`config.mk`:
```
export PLATFORM = asap7
export DESIGN_NAME = bus_arbiter
export DESIGN_NICKNAME = d
export VERILOG_FILES = /design/src/rtl/bus_arbiter.sv
export SDC_FILE = /design/constraint.sdc
export NUM_CORES = 1
export LEC_CHECK = 0
export BUFFER_PORTS_ARGS = -buffer_cell BUFx2_ASAP7_75t_R
export CAP_MARGIN = 25
export CORE_MARGIN = 1
export CORE_UTILIZATION = 50
export CORNER = BC
export DETAILED_ROUTE_END_ITERATION = 8
export GPL_TIMING_DRIVEN = 0
export PLACE_DENSITY = 0.83
export SLEW_MARGIN = 20
export SYNTH_ARGS = -nofsm -noshare
export SYNTH_HDL_FRONTEND = slang
export SYNTH_SLANG_ARGS = --single-unit
```
`constraint.sdc`:
```
# times in ps, capacitances in fF
create_clock -name clk -period 268 [get_ports clk]
set_input_delay 40.2 -clock clk [delete_from_list [all_inputs] [get_ports clk]]
set_output_delay 40.2 -clock clk [all_outputs]
set_load 2 [all_outputs]
```
`src/rtl/bus_arbiter.sv`:
```
// -----------------------------------------------------------------------------
// bus_arbiter
//
// Two-master, single-outstanding-transfer arbiter in front of a shared slave
// bus. Each master raises req (with we/addr/wdata) and holds it until its
// done pulse. The arbiter grants one master at a time, round-robin when both
// request, decodes addr[31:28] into a one-hot slave select and runs the
// transfer on the shared bus. A transfer ends on mem_ready, on a timeout, or
// immediately when the address is unmapped. The result is returned as a
// one-cycle done pulse with err and m_rdata.
//
// Handshake: the shared bus is valid/ready. While mem_valid=1 the command
// (mem_we/mem_addr/mem_wdata/mem_sel) is stable and the transfer completes
// on the first rising edge with mem_ready=1 (mem_rdata sampled on that edge).
// mem_ready is ignored whenever mem_valid=0. On the master side req is held
// until done; done/err/m_rdata form a single-cycle response.
//
// Ports
//   clk, rst                : clock, synchronous active-high reset
//   m0_* / m1_*             : master request (req, we, addr, wdata) and
//                             response (done, err)
//   m_rdata                 : read data, valid with either done, else 0
//   mem_valid/we/addr/wdata : shared bus command
//   mem_sel                 : one-hot select rom,ram,gpio,spi,uart,timer
//   mem_ready, mem_rdata    : slave completion and read data
//   dbg_state               : FSM state (0 IDLE, 1 BUSY, 2 RESP)
// -----------------------------------------------------------------------------
module bus_arbiter #(
  parameter int TIMEOUT = 16
) (
  input  logic        clk,
  input  logic        rst,
  input  logic        m0_req,
  input  logic        m0_we,
  input  logic [31:0] m0_addr,
  input  logic [31:0] m0_wdata,
  output logic        m0_done,
  output logic        m0_err,
  input  logic        m1_req,
  input  logic        m1_we,
  input  logic [31:0] m1_addr,
  input  logic [31:0] m1_wdata,
  output logic        m1_done,
  output logic        m1_err,
  output logic [31:0] m_rdata,
  output logic        mem_valid,
  output logic        mem_we,
  output logic [31:0] mem_addr,
  output logic [31:0] mem_wdata,
  output logic [5:0]  mem_sel,
  input  logic        mem_ready,
  input  logic [31:0] mem_rdata,
  output logic [1:0]  dbg_state
);

  typedef enum logic [1:0] {
    IDLE = 2'd0,
    BUSY = 2'd1,
    RESP = 2'd2
  } state_t;

  // Counter value of the last BUSY cycle allowed before a timeout.
  localparam logic [7:0] CNT_LAST = 8'(TIMEOUT - 1);

  state_t      state;
  logic        last_m1;     // master granted most recently (1 = m1)
  logic        gnt_m1;      // master owning the current transfer
  logic        mapped_q;    // current transfer targets a real slave
  logic [7:0]  busy_cnt;    // BUSY cycles elapsed, 0 on entry

  logic        req_any;
  logic        pick_m1;
  logic        pick_we;
  logic [31:0] pick_addr;
  logic [31:0] pick_wdata;
  logic [5:0]  pick_sel;
  logic        pick_mapped;

  logic        busy_exit;
  logic        busy_err;
  logic [31:0] busy_rdata;

  function automatic logic [5:0] decode_sel(input logic [3:0] region);
    logic [5:0] sel;
    case (region)
      4'h0:    sel = 6'b000001;  // rom
      4'h1:    sel = 6'b000010;  // ram
      4'h2:    sel = 6'b000100;  // gpio
      4'h3:    sel = 6'b001000;  // spi
      4'h4:    sel = 6'b010000;  // uart
      4'h5:    sel = 6'b100000;  // timer
      default: sel = 6'b000000;  // unmapped
    endcase
    return sel;
  endfunction

  // Grant selection: with both requesting, the one not served last wins;
  // otherwise whichever is requesting.
  always_comb begin
    req_any     = m0_req | m1_req;
    pick_m1     = (m0_req & m1_req) ? ~last_m1 : m1_req;
    pick_we     = pick_m1 ? m1_we    : m0_we;
    pick_addr   = pick_m1 ? m1_addr  : m0_addr;
    pick_wdata  = pick_m1 ? m1_wdata : m0_wdata;
    pick_sel    = decode_sel(pick_addr[31:28]);
    pick_mapped = |pick_sel;
  end

  // Exit condition of the BUSY state. Unmapped transfers leave after one
  // cycle without looking at mem_ready; ready wins over a same-cycle timeout.
  always_comb begin
    busy_exit  = 1'b0;
    busy_err   = 1'b0;
    busy_rdata = '0;
    if (!mapped_q) begin
      busy_exit = 1'b1;
      busy_err  = 1'b1;
    end else if (mem_ready) begin
      busy_exit  = 1'b1;
      busy_rdata = mem_we ? 32'h0 : mem_rdata;
    end else if (busy_cnt == CNT_LAST) begin
      busy_exit = 1'b1;
      busy_err  = 1'b1;
    end
  end

  always_ff @(posedge clk) begin
    if (rst) begin
      state     <= IDLE;
      last_m1   <= 1'b1;
      gnt_m1    <= 1'b0;
      mapped_q  <= 1'b0;
      busy_cnt  <= '0;
      mem_valid <= 1'b0;
      mem_we    <= 1'b0;
      mem_addr  <= '0;
      mem_wdata <= '0;
      mem_sel   <= '0;
      m0_done   <= 1'b0;
      m1_done   <= 1'b0;
      m0_err    <= 1'b0;
      m1_err    <= 1'b0;
      m_rdata   <= '0;
    end else begin
      case (state)
        IDLE: begin
          if (req_any) begin
            state     <= BUSY;
            gnt_m1    <= pick_m1;
            mapped_q  <= pick_mapped;
            busy_cnt  <= '0;
            // Unmapped transfers never drive the shared bus.
            mem_valid <= pick_mapped;
            mem_sel   <= pick_sel;
            mem_we    <= pick_mapped & pick_we;
            mem_addr  <= pick_mapped ? pick_addr  : 32'h0;
            mem_wdata <= pick_mapped ? pick_wdata : 32'h0;
          end
        end
        BUSY: begin
          if (busy_exit) begin
            state     <= RESP;
            mem_valid <= 1'b0;
            mem_we    <= 1'b0;
            mem_addr  <= '0;
            mem_wdata <= '0;
            mem_sel   <= '0;
            m0_done   <= ~gnt_m1;
            m1_done   <= gnt_m1;
            m0_err    <= ~gnt_m1 & busy_err;
            m1_err    <= gnt_m1 & busy_err;
            m_rdata   <= busy_rdata;
          end else begin
            busy_cnt <= busy_cnt + 8'd1;
          end
        end
        RESP: begin
          state   <= IDLE;
          last_m1 <= gnt_m1;
          m0_done <= 1'b0;
          m1_done <= 1'b0;
          m0_err  <= 1'b0;
          m1_err  <= 1'b0;
          m_rdata <= '0;
        end
        default: state <= IDLE;
      endcase
    end
  end

  assign dbg_state = state;

endmodule

```
; ---- Yosys cells after proc, flatten, opt, wreduce, memory -nomap -nowiden
; Cells that the tools add are included.
[classes]
add_sub_neg = 1
n_mux = 44
bitwise_logic = 7
reduce_logical = 10
n_eq_ne = 11
[ops]
columns = cell, count
row1 = $mux W32, 11
row2 = $pmux W32 S2, 3
row3 = $pmux W6 S6, 1
row4 = $mux W8, 2
row5 = $pmux W8 S2, 1
row6 = $mux W1, 14
row7 = $mux W6, 2
row8 = $pmux W1 S2, 6
row9 = $pmux W6 S2, 1
row10 = $add A8 B1 Y8 const B, 1
row11 = $eq A4 B2 Y1 const B, 2
row12 = $eq A4 B3 Y1 const B, 2
row13 = $eq A8 B4 Y1 const B, 1
row14 = $ne A2 B2 Y1 const B, 3
row15 = $reduce_and A2 Y1, 3
row16 = $reduce_and A3 Y1, 2
row17 = $reduce_or A6 Y1, 1
row18 = $and A1 B1 Y1, 4
row19 = $eq A4 B1 Y1 const B, 1
row20 = $logic_not A4 Y1, 1
row21 = $mux W2, 2
row22 = $pmux W2 S2, 1
row23 = $reduce_bool A2 Y1, 2
row24 = $eq A2 B1 Y1 const B, 1
row25 = other kinds (4), 5
[word_totals]
register_bits = 121
input_bits = 167
out_inout_bits = 110
elab_cells = 88

; ---- Depth between registers and ports, before layout
; Gate-level depths: netlist of the first run.
[logic_depth]
word_depth = 9
mapped_depth = 7

; ---- Worst setup path before layout of the first run
; OpenSTA, ideal clock, no wires.
[synth_path]
path_kind = flip-flop to flip-flop
startpoint = register busy_cnt[2]
endpoint = register mem_wdata[21]
arrival_ps = 194.2
stages_incl_launch_ff = 7
setup_slack_ps = 64.4
setup_ps = 9.4
synth_period_minus_slack_ps = 203.6
n_path_buf = 2
path_cell_list = DFFHQNx1 OR4x2 OA31x2 OA21x2 BUFx6f BUFx12f AO32x2
[synth_via]
elab_chain_len = 6
[synth_lines]
columns = item, line
row1 = start: declaration, 69  ; logic [7:0] busy_cnt;
row2 = start signal: assignment, 174  ; busy_cnt <= busy_cnt + 8'd1;
row3 = $eq A8 B4 Y1, 121  ; end else if (busy_cnt == CNT_LAST) begin
row4 = $mux W1, 121
row5 = $mux W1, 118  ; end else if (mem_ready) begin
row6 = $mux W1, 115  ; if (!mapped_q) begin
row7 = $ne A2 B2 Y1 (no source line), -
row8 = $reduce_and A3 Y1 (no source line), -
row9 = end signal: assignment, 157  ; mem_wdata <= pick_mapped ? pick_wdata : 32'h0;
row10 = end: declaration, 49  ; output logic [31:0] mem_wdata,
; No other way between the ends.
; A chain may end at the register's enable or synchronous reset.

; ---- Worst setup path in the final report of the first run
; Ends and elaborated chain as after synthesis.

==> results of run 1 <==
[stage by stage]
stage | hold WS, ps | area [sq um]
finish | 2.16 | 114
CTS | 0.103 | 113
floorplan | 34.4 | 83.1
global route | 0.218 | 114
global placement | 35.5 | 106
detailed placement | 35.8 | 106
[sequential cells by signal, indices dropped and copies added, names as in the netlist]
register / flops
busy_cnt: 8
dbg_state: 2
gnt_m1: 1
last_m1: 1
m0_done: 1
m0_err: 1
m1_done: 1
m1_err: 1
m_rdata: 32
mapped_q: 1
mem_addr: 31
mem_sel: 6
mem_valid: 1
mem_wdata: 32
mem_we: 1
[final cells by class]
type | instances | area (sq um)
clock buffers | 27 | 5.55
clock inverters | 3 | 0.219
fillers | 912 | 49.3
inverters | 123 | 5.38
repair buffers | 304 | 22.2
well taps | 94 | 2.74
multi-input cells | 397 | 38.6
tie cells | 1 | 0.0437
flip-flops and latches | 120 | 35.0
plain buffers | 53 | 4.14
[power by group through the flow]
stage	Clock (mW)	Sequential (mW)	Combinational [mW]
2_1_floorplan	0	0.752	0.222
3_3_place_gp	0	0.753	0.333
3_5_place_dp	0	0.753	0.334
4_1_cts	0.867	0.734	0.343
5_1_grt	0.891	0.734	0.361
6_report	0.862	0.733	0.346
[tightest hold or removal path: stages]
cell	delay [ps]
BUFx2	10
AND3x1	10
AO21x1	13
[how the worst max path moves through the flow]
| stage | slack, ps | depth (start not counted) | endpoint | from |
|---|---|---|---|---|
| detailed placement | 47 | 6 | mem_wdata[21]$_SDFFE_PP0P_ | busy_cnt[2]$_SDFFE_PP0P_ |
| finish | 49 | 6 | mem_wdata[21]$_SDFFE_PP0P_ | busy_cnt[2]$_SDFFE_PP0P_ |
| global route | 43 | 6 | mem_wdata[21]$_SDFFE_PP0P_ | busy_cnt[2]$_SDFFE_PP0P_ |
| floorplan | 64 | 6 | mem_wdata[21]$_SDFFE_PP0P_ | busy_cnt[2]$_SDFFE_PP0P_ |
| global placement | 48 | 6 | mem_wdata[21]$_SDFFE_PP0P_ | busy_cnt[2]$_SDFFE_PP0P_ |
| CTS | 50 | 6 | mem_wdata[21]$_SDFFE_PP0P_ | busy_cnt[2]$_SDFFE_PP0P_ |
[logic make-up (layout without fill, tap and decap cells)]
| family | Yosys count | in the layout | share of synthesized area |
|---|---|---|---|
| AO/OA/AOI/OAI | 213 | 213 | 0.266 |
| buffers and inverters | 176 | 510 | 0.115 |
| flip-flops | 120 | 120 | 0.421 |
| AND/OR/NAND/NOR | 184 | 184 | 0.198 |
| other | 1 | 1 | 0.000526 |
[cell usage after synthesis]
master / count / area [sq um]
TIELOx1: 1 / 0.0437
OAI22x1: 4 / 0.583
OR3x4: 2 / 0.262
OA21x2: 6 / 0.612
OR3x1: 6 / 0.525
AO21x1: 109 / 9.54
BUFx12f: 1 / 0.262
OA31x2: 1 / 0.219
AO32x1: 68 / 7.93
NAND3x1: 1 / 0.160
NOR2x1: 41 / 3.59
AO211x2: 1 / 0.233
AND2x2: 74 / 6.47
AOI21x1: 8 / 0.933
OR4x1: 1 / 0.102
OA211x2: 6 / 0.700
AND5x1: 1 / 0.117
BUFx2: 50 / 3.65
INVx1: 123 / 5.38
DFFHQNx1: 120 / 35.0
OR4x2: 2 / 0.233
AND4x1: 4 / 0.408
NAND2x1: 11 / 0.962
BUFx3: 1 / 0.0875
OR2x2: 4 / 0.350
OAI21x1: 7 / 0.816
AO31x2: 1 / 0.233
NOR3x1: 1 / 0.160
AND3x1: 36 / 3.15
AO32x2: 1 / 0.131
BUFx6f: 1 / 0.146
AO33x2: 1 / 0.146
[layer usage]
metal | up-vias | part of all wire
M7 | - | 0
M6 | 2 | 0
M5 | 2 | 0.074
M4 | 174 | 0.13
M3 | 568 | 0.44
M2 | 3752 | 0.36
M1 | 2989 | -
[what timing repair did]
| action | CTS | global route |
|---|---|---|
| hold buffers | 22 | 8 |
| endpoints found under the hold margin | 22 | 8 |
| setup endpoints to repair | 0 | 0 |
==> flow_summary_export.csv, run 1 <==
group,metric,value,unit
synth,ys_seq_elements,120,
floorplan,dieHeight,14.9,um
timing,period_needed,219,ps
finish,antennaDiodeCount,0,
worst_setup_path,critPathArrivalTime,275,ps
placed_design,dp_hpwl,1660,um
timing,finalMaxSlewViolations,0,
clock_network,insertion_delay,61,ps
synth,synth_nets,861,
pwr,p_int,1.48,mW
pwr,seqPwrFrac,0.378,
grt,use_m3,0.209,
timing,clock.fmax,4560,MHz
drt,ant_nets,0,
timing,setup_tns,0,ps
worst_setup_path,crit_path_cell_trace,"OR4x2 -> OA31x2 -> OA21x2 -> BUFx6f -> BUFx12f -> AO32x2",
worst_setup_path,cp_top_family,"compound AO/OA/AOI/OAI gates",
drt,wl_m3,933,um
worst_setup_path,start_kind,"flop",
placed_design,dp.cells,1062,
pwr,p_switching,0.464,mW
finish,finalCoreUtilization,0.698,
clock_network,cts_root_buf,"BUFx4",
pwr,max-vdd-ir-drop,5.69,mV
worst_setup_path,worstReg2RegStart,"busy_cnt[2]$_SDFFE_PP0P_",
worst_setup_path,cp_num_buf_inv,2,
pwr,p_leak,72.9,nW
flow_run,maxCapViolCount,0,
floorplan,pin_count,277,
floorplan,dieArea,222,sq um
timing,period_share,0.819,
synth,synth_area_per_cell,0.120,sq um
grt,grt-busiest-layer,"M2",
timing,setup_violations,0,
clock_network,path_clk_slew,10,ps
status,outcome,"finished, final reports clean",
clock_network,numClockSinks,120,
synth,syn_inst,694,
timing,final_hold_viol_count,0,
pwr,p_per_area,17100,nW/um^2
synth,seq_area_frac_synth,0.421,
finish,final_cell_mix,"356 x BUFx2, 123 x INVx1, 120 x DFFHQNx1, 109 x AO21x1, 74 x AND2x2",
floorplan,rows,47,
placed_design,io_buffer_count,274,
finish,layout.nets,1184,
worst_hold_path,hold_class,"primary input to flop",
grt,grt.m2_usage,0.246,
worst_setup_path,critPathKind,"flop to flop",
drt,wl,2140,um
worst_setup_path,cp_max_fo,10,
placed_design,gp_congestion,0.565,
grt,grt_use_total,0.117,
worst_hold_path,hold_end,"m_rdata[28]$_SDFFE_PP0P_",
pwr,finalPower,1.94,mW
worst_setup_path,ff2ff_setup_slack,49,ps
pwr,power_frac_comb,0.178,
clock_network,cts_resized,0,
worst_setup_path,crit_path_max_incr_delay,51,ps
drt,wl_m4,279,um
worst_setup_path,rr_worst_depth,6,
finish,synthToLayoutAreaGrowth,36.9,%
worst_hold_path,hp-start,"mem_rdata[28]",
drt,wl_per_cell,1.91,um
grt,grt_pass1_vias,6979,
finish,layout_commonest_cell,"BUFx2",
drt,route.vias.total,7487,
synth,synth.cell_area,83.1,sq um
worst_setup_path,end_kind,"flop",
drt,drtIter0Drc,172,
placed_design,pre_cts_ws,47.4,ps
timing,layout_setup_ws,48.6,ps
floorplan,fp.coreArea,163,sq um
grt,grt_pass1_wl,3340,um
clock_network,clk_path_buf_depth,2,
synth,ys_warn_count,1,
timing,fin_worst_skew,3.41,ps
clock_network,cts_tree,"built",
clock_network,htreeDepth,4,
clock_network,cts_made_buffers,17,
timing,tightestPinTransition,50.7,ps
worst_setup_path,cp.required,324,ps
timing,slew_headroom,0.841,
drt,firstDrtPassIters,4,
floorplan,start_util,0.510,
pwr,power.share.clock,0.444,
finish,drive_gt1_frac,0.473,
grt,grt_max_degree,17,
grt,overflow,0,
worst_setup_path,reg2reg_to,"mem_wdata[21]$_SDFFE_PP0P_",
grt,m4_usage,0.0624,
pwr,swShare,0.239,
clock_network,cts_setup_buffers,0,
worst_hold_path,hold_depth,3,
timing,rsz0062_at_grt,"no",
drt,drc,0,
floorplan,die_x,14.9,um
drt,m2_length,772,um
finish,fin_cells,1122,
drt,vias_per_cell,6.67,
synth,synth_cell_type_count,32,
worst_setup_path,worst_path_max_delay_cell,"DFFHQNx1",
Power figures use the tool's default switching activity.
==> run 2, diff against run 1 <==
clock period = 217 ps   (was 268 ps; I/O delays follow)
==> flow_summary_export.csv, run 2 (synthesis results as in run 1) <==
group,metric,value,unit
status,outcome,"finished, final reports clean",
finish,fillCellCount,832,
drt,vias_per_cell,6.67,
flow_run,maxCapViolCount,0,
timing,finalMaxSlewViolations,0,
worst_setup_path,start_kind,"flop",
finish,layout.nets,1252,
floorplan,die_x,14.9,um
pwr,power.share.clock,0.439,
pwr,p_per_area,20400,nW/um^2
finish,largestRegisters,"m_rdata (32), mem_wdata (32), mem_addr (31)",
worst_setup_path,end_kind,"flop",
pwr,max-vdd-ir-drop,7.02,mV
drt,drc,0,
finish,drive_gt1_frac,0.507,
worst_setup_path,cp_max_fo,10,
timing,final_hold_viol_count,0,
grt,overflow,0,
clock_network,htreeDepth,4,
placed_design,io_buffer_count,274,
placed_design,gp_congestion,0.565,
floorplan,pin_count,277,
drt,drtIter0Drc,152,
worst_hold_path,hold_class,"primary input to flop",
placed_design,pre_cts_ws,-3.58,ps
finish,final_cell_mix,"419 x BUFx2, 123 x INVx1, 118 x DFFHQNx1, 109 x AO21x1, 74 x AND2x2",
finish,synthToLayoutAreaGrowth,43.0,%
pwr,swShare,0.240,
clock_network,cts_root_buf,"BUFx4",
floorplan,dieHeight,14.9,um
timing,layout_setup_ws,4.08,ps
drt,firstDrtPassIters,4,
drt,wl,2280,um
clock_network,cts_tree,"built",
timing,tightestPinTransition,51.1,ps
worst_setup_path,critPathArrivalTime,270,ps
finish,antennaDiodeCount,0,
pwr,p_leak,76.5,nW
worst_setup_path,crit_path_max_incr_delay,49,ps
drt,wl_per_cell,1.91,um
floorplan,fp.coreArea,163,sq um
worst_setup_path,critPathKind,"flop to flop",
grt,grt_use_total,0.123,
clock_network,clk_path_buf_depth,2,
timing,fin_worst_skew,3.21,ps
clock_network,numClockSinks,120,
finish,layout_commonest_cell,"BUFx2",
worst_setup_path,worst_path_max_delay_cell,"DFFHQNx2",
worst_setup_path,ff2ff_setup_slack,4,ps
clock_network,path_clk_slew,11,ps
drt,route.vias.total,7939,
floorplan,rows,47,
pwr,power_frac_comb,0.187,
placed_design,dp_hpwl,1660,um
timing,slew_headroom,0.840,
pwr,seqPwrFrac,0.374,
clock_network,insertion_delay,60,ps
timing,setup_violations,0,
grt,grt_pass1_vias,7376,
worst_setup_path,cp.required,274,ps
timing,period_share,0.981,
floorplan,dieArea,222,sq um
pwr,p_switching,0.581,mW
timing,clock.fmax,4700,MHz
worst_setup_path,crit_path_cell_trace,"OR4x2 -> OA31x2 -> OA21x2 -> BUFx6f -> BUFx12f -> AO32x2",
grt,grt_max_degree,17,
clock_network,cts_made_buffers,17,
floorplan,start_util,0.510,
finish,fin_area,119,sq um
pwr,p_int,1.84,mW
placed_design,placement.cell_area,106,sq um
timing,period_needed,213,ps
drt,ant_nets,0,
grt,grt_pass1_wl,3540,um
run 2: final cells by class:
cell class	instances	area [sq um]	area share
Multi-Input combinational cell	397	38.6	0.324
Sequential cell	120	35.0	0.295
Timing Repair Buffer	372	27.2	0.229
Clock buffer	27	5.55	0.0467
Inverter	123	5.38	0.0453
Buffer	53	4.14	0.0348
Tap cell	94	2.74	0.0231
Clock inverter	3	0.219	0.00184
Tie cell	1	0.0437	0.000368
run 2: layer usage:
metal | share of wire | wire length, um | vias up | global-route usage
M2 | 0.35 | 789 | 3990 | 0.256
M6 | 0 | 0 | 4 | 0
M3 | 0.45 | 1020 | 635 | 0.229
M4 | 0.13 | 303 | 181 | 0.0615
M1 | - | - | 3125 | -
M7 | 0 | 0 | - | 0
M5 | 0.073 | 167 | 4 | 0.0620
run 2: stage by stage:
stage / power (mW) / utilization / hold WS, ps / TNS (ps) / std cells
6_report: 2.42 / 0.729 / 2.37 / 0 / 1190
5_1_grt: 2.48 / 0.729 / 0.579 / -0.295 / 1190
4_1_cts: 2.43 / 0.726 / 0.156 / 0 / 1185
3_5_place_dp: 1.34 / 0.649 / 35.8 / -8.25 / 1062
3_3_place_gp: 1.34 / 0.649 / 35.5 / -4.84 / 1062
2_1_floorplan: 1.20 / - / 34.4 / 0 / 694
run 2: what timing repair did:
| item | CTS | global route |
|---|---|---|
| gates resized for setup | 1 | 1 |
| setup endpoints to repair | 1 | 6 |
| pin swaps | 0 | 1 |
| setup buffers | 0 | 5 |
| hold endpoints to repair | 93 | 0 |
| hold buffers | 93 | 0 |
run 2: worst paths after layout:
| kind | depth (start not counted) | from | endpoint |
|---|---|---|---|
| hold reg to reg | 1 | mem_sel[3]$_SDFFE_PP0P_ | mem_sel[3]$_SDFFE_PP0P_ |
| setup / recovery | 6 | busy_cnt[0]$_SDFFE_PP0P_ | mem_wdata[21]$_SDFFE_PP0P_ |
| hold / removal | 4 | m0_req | mapped_q$_SDFFE_PP0P_ |
| setup reg to reg | 6 | busy_cnt[0]$_SDFFE_PP0P_ | mem_wdata[21]$_SDFFE_PP0P_ |
run 2: worst max-delay path, delay by kind of cell, from the launching register on:
family / cells / cell delay [ps]
AND/OR/NAND/NOR: 1 / 41
buffers and inverters: 2 / 35
flip-flops: 1 / 49
AO/OA/AOI/OAI: 3 / 80
run 2: power by group through the flow:
stage | Combinational [mW] | Sequential [mW] | Clock (mW)
after floorplan | 0.274 | 0.929 | 0
after global placement | 0.411 | 0.930 | 0
after detailed placement | 0.413 | 0.930 | 0
after CTS | 0.452 | 0.906 | 1.07
after global routing | 0.474 | 0.907 | 1.10
final | 0.454 | 0.906 | 1.06
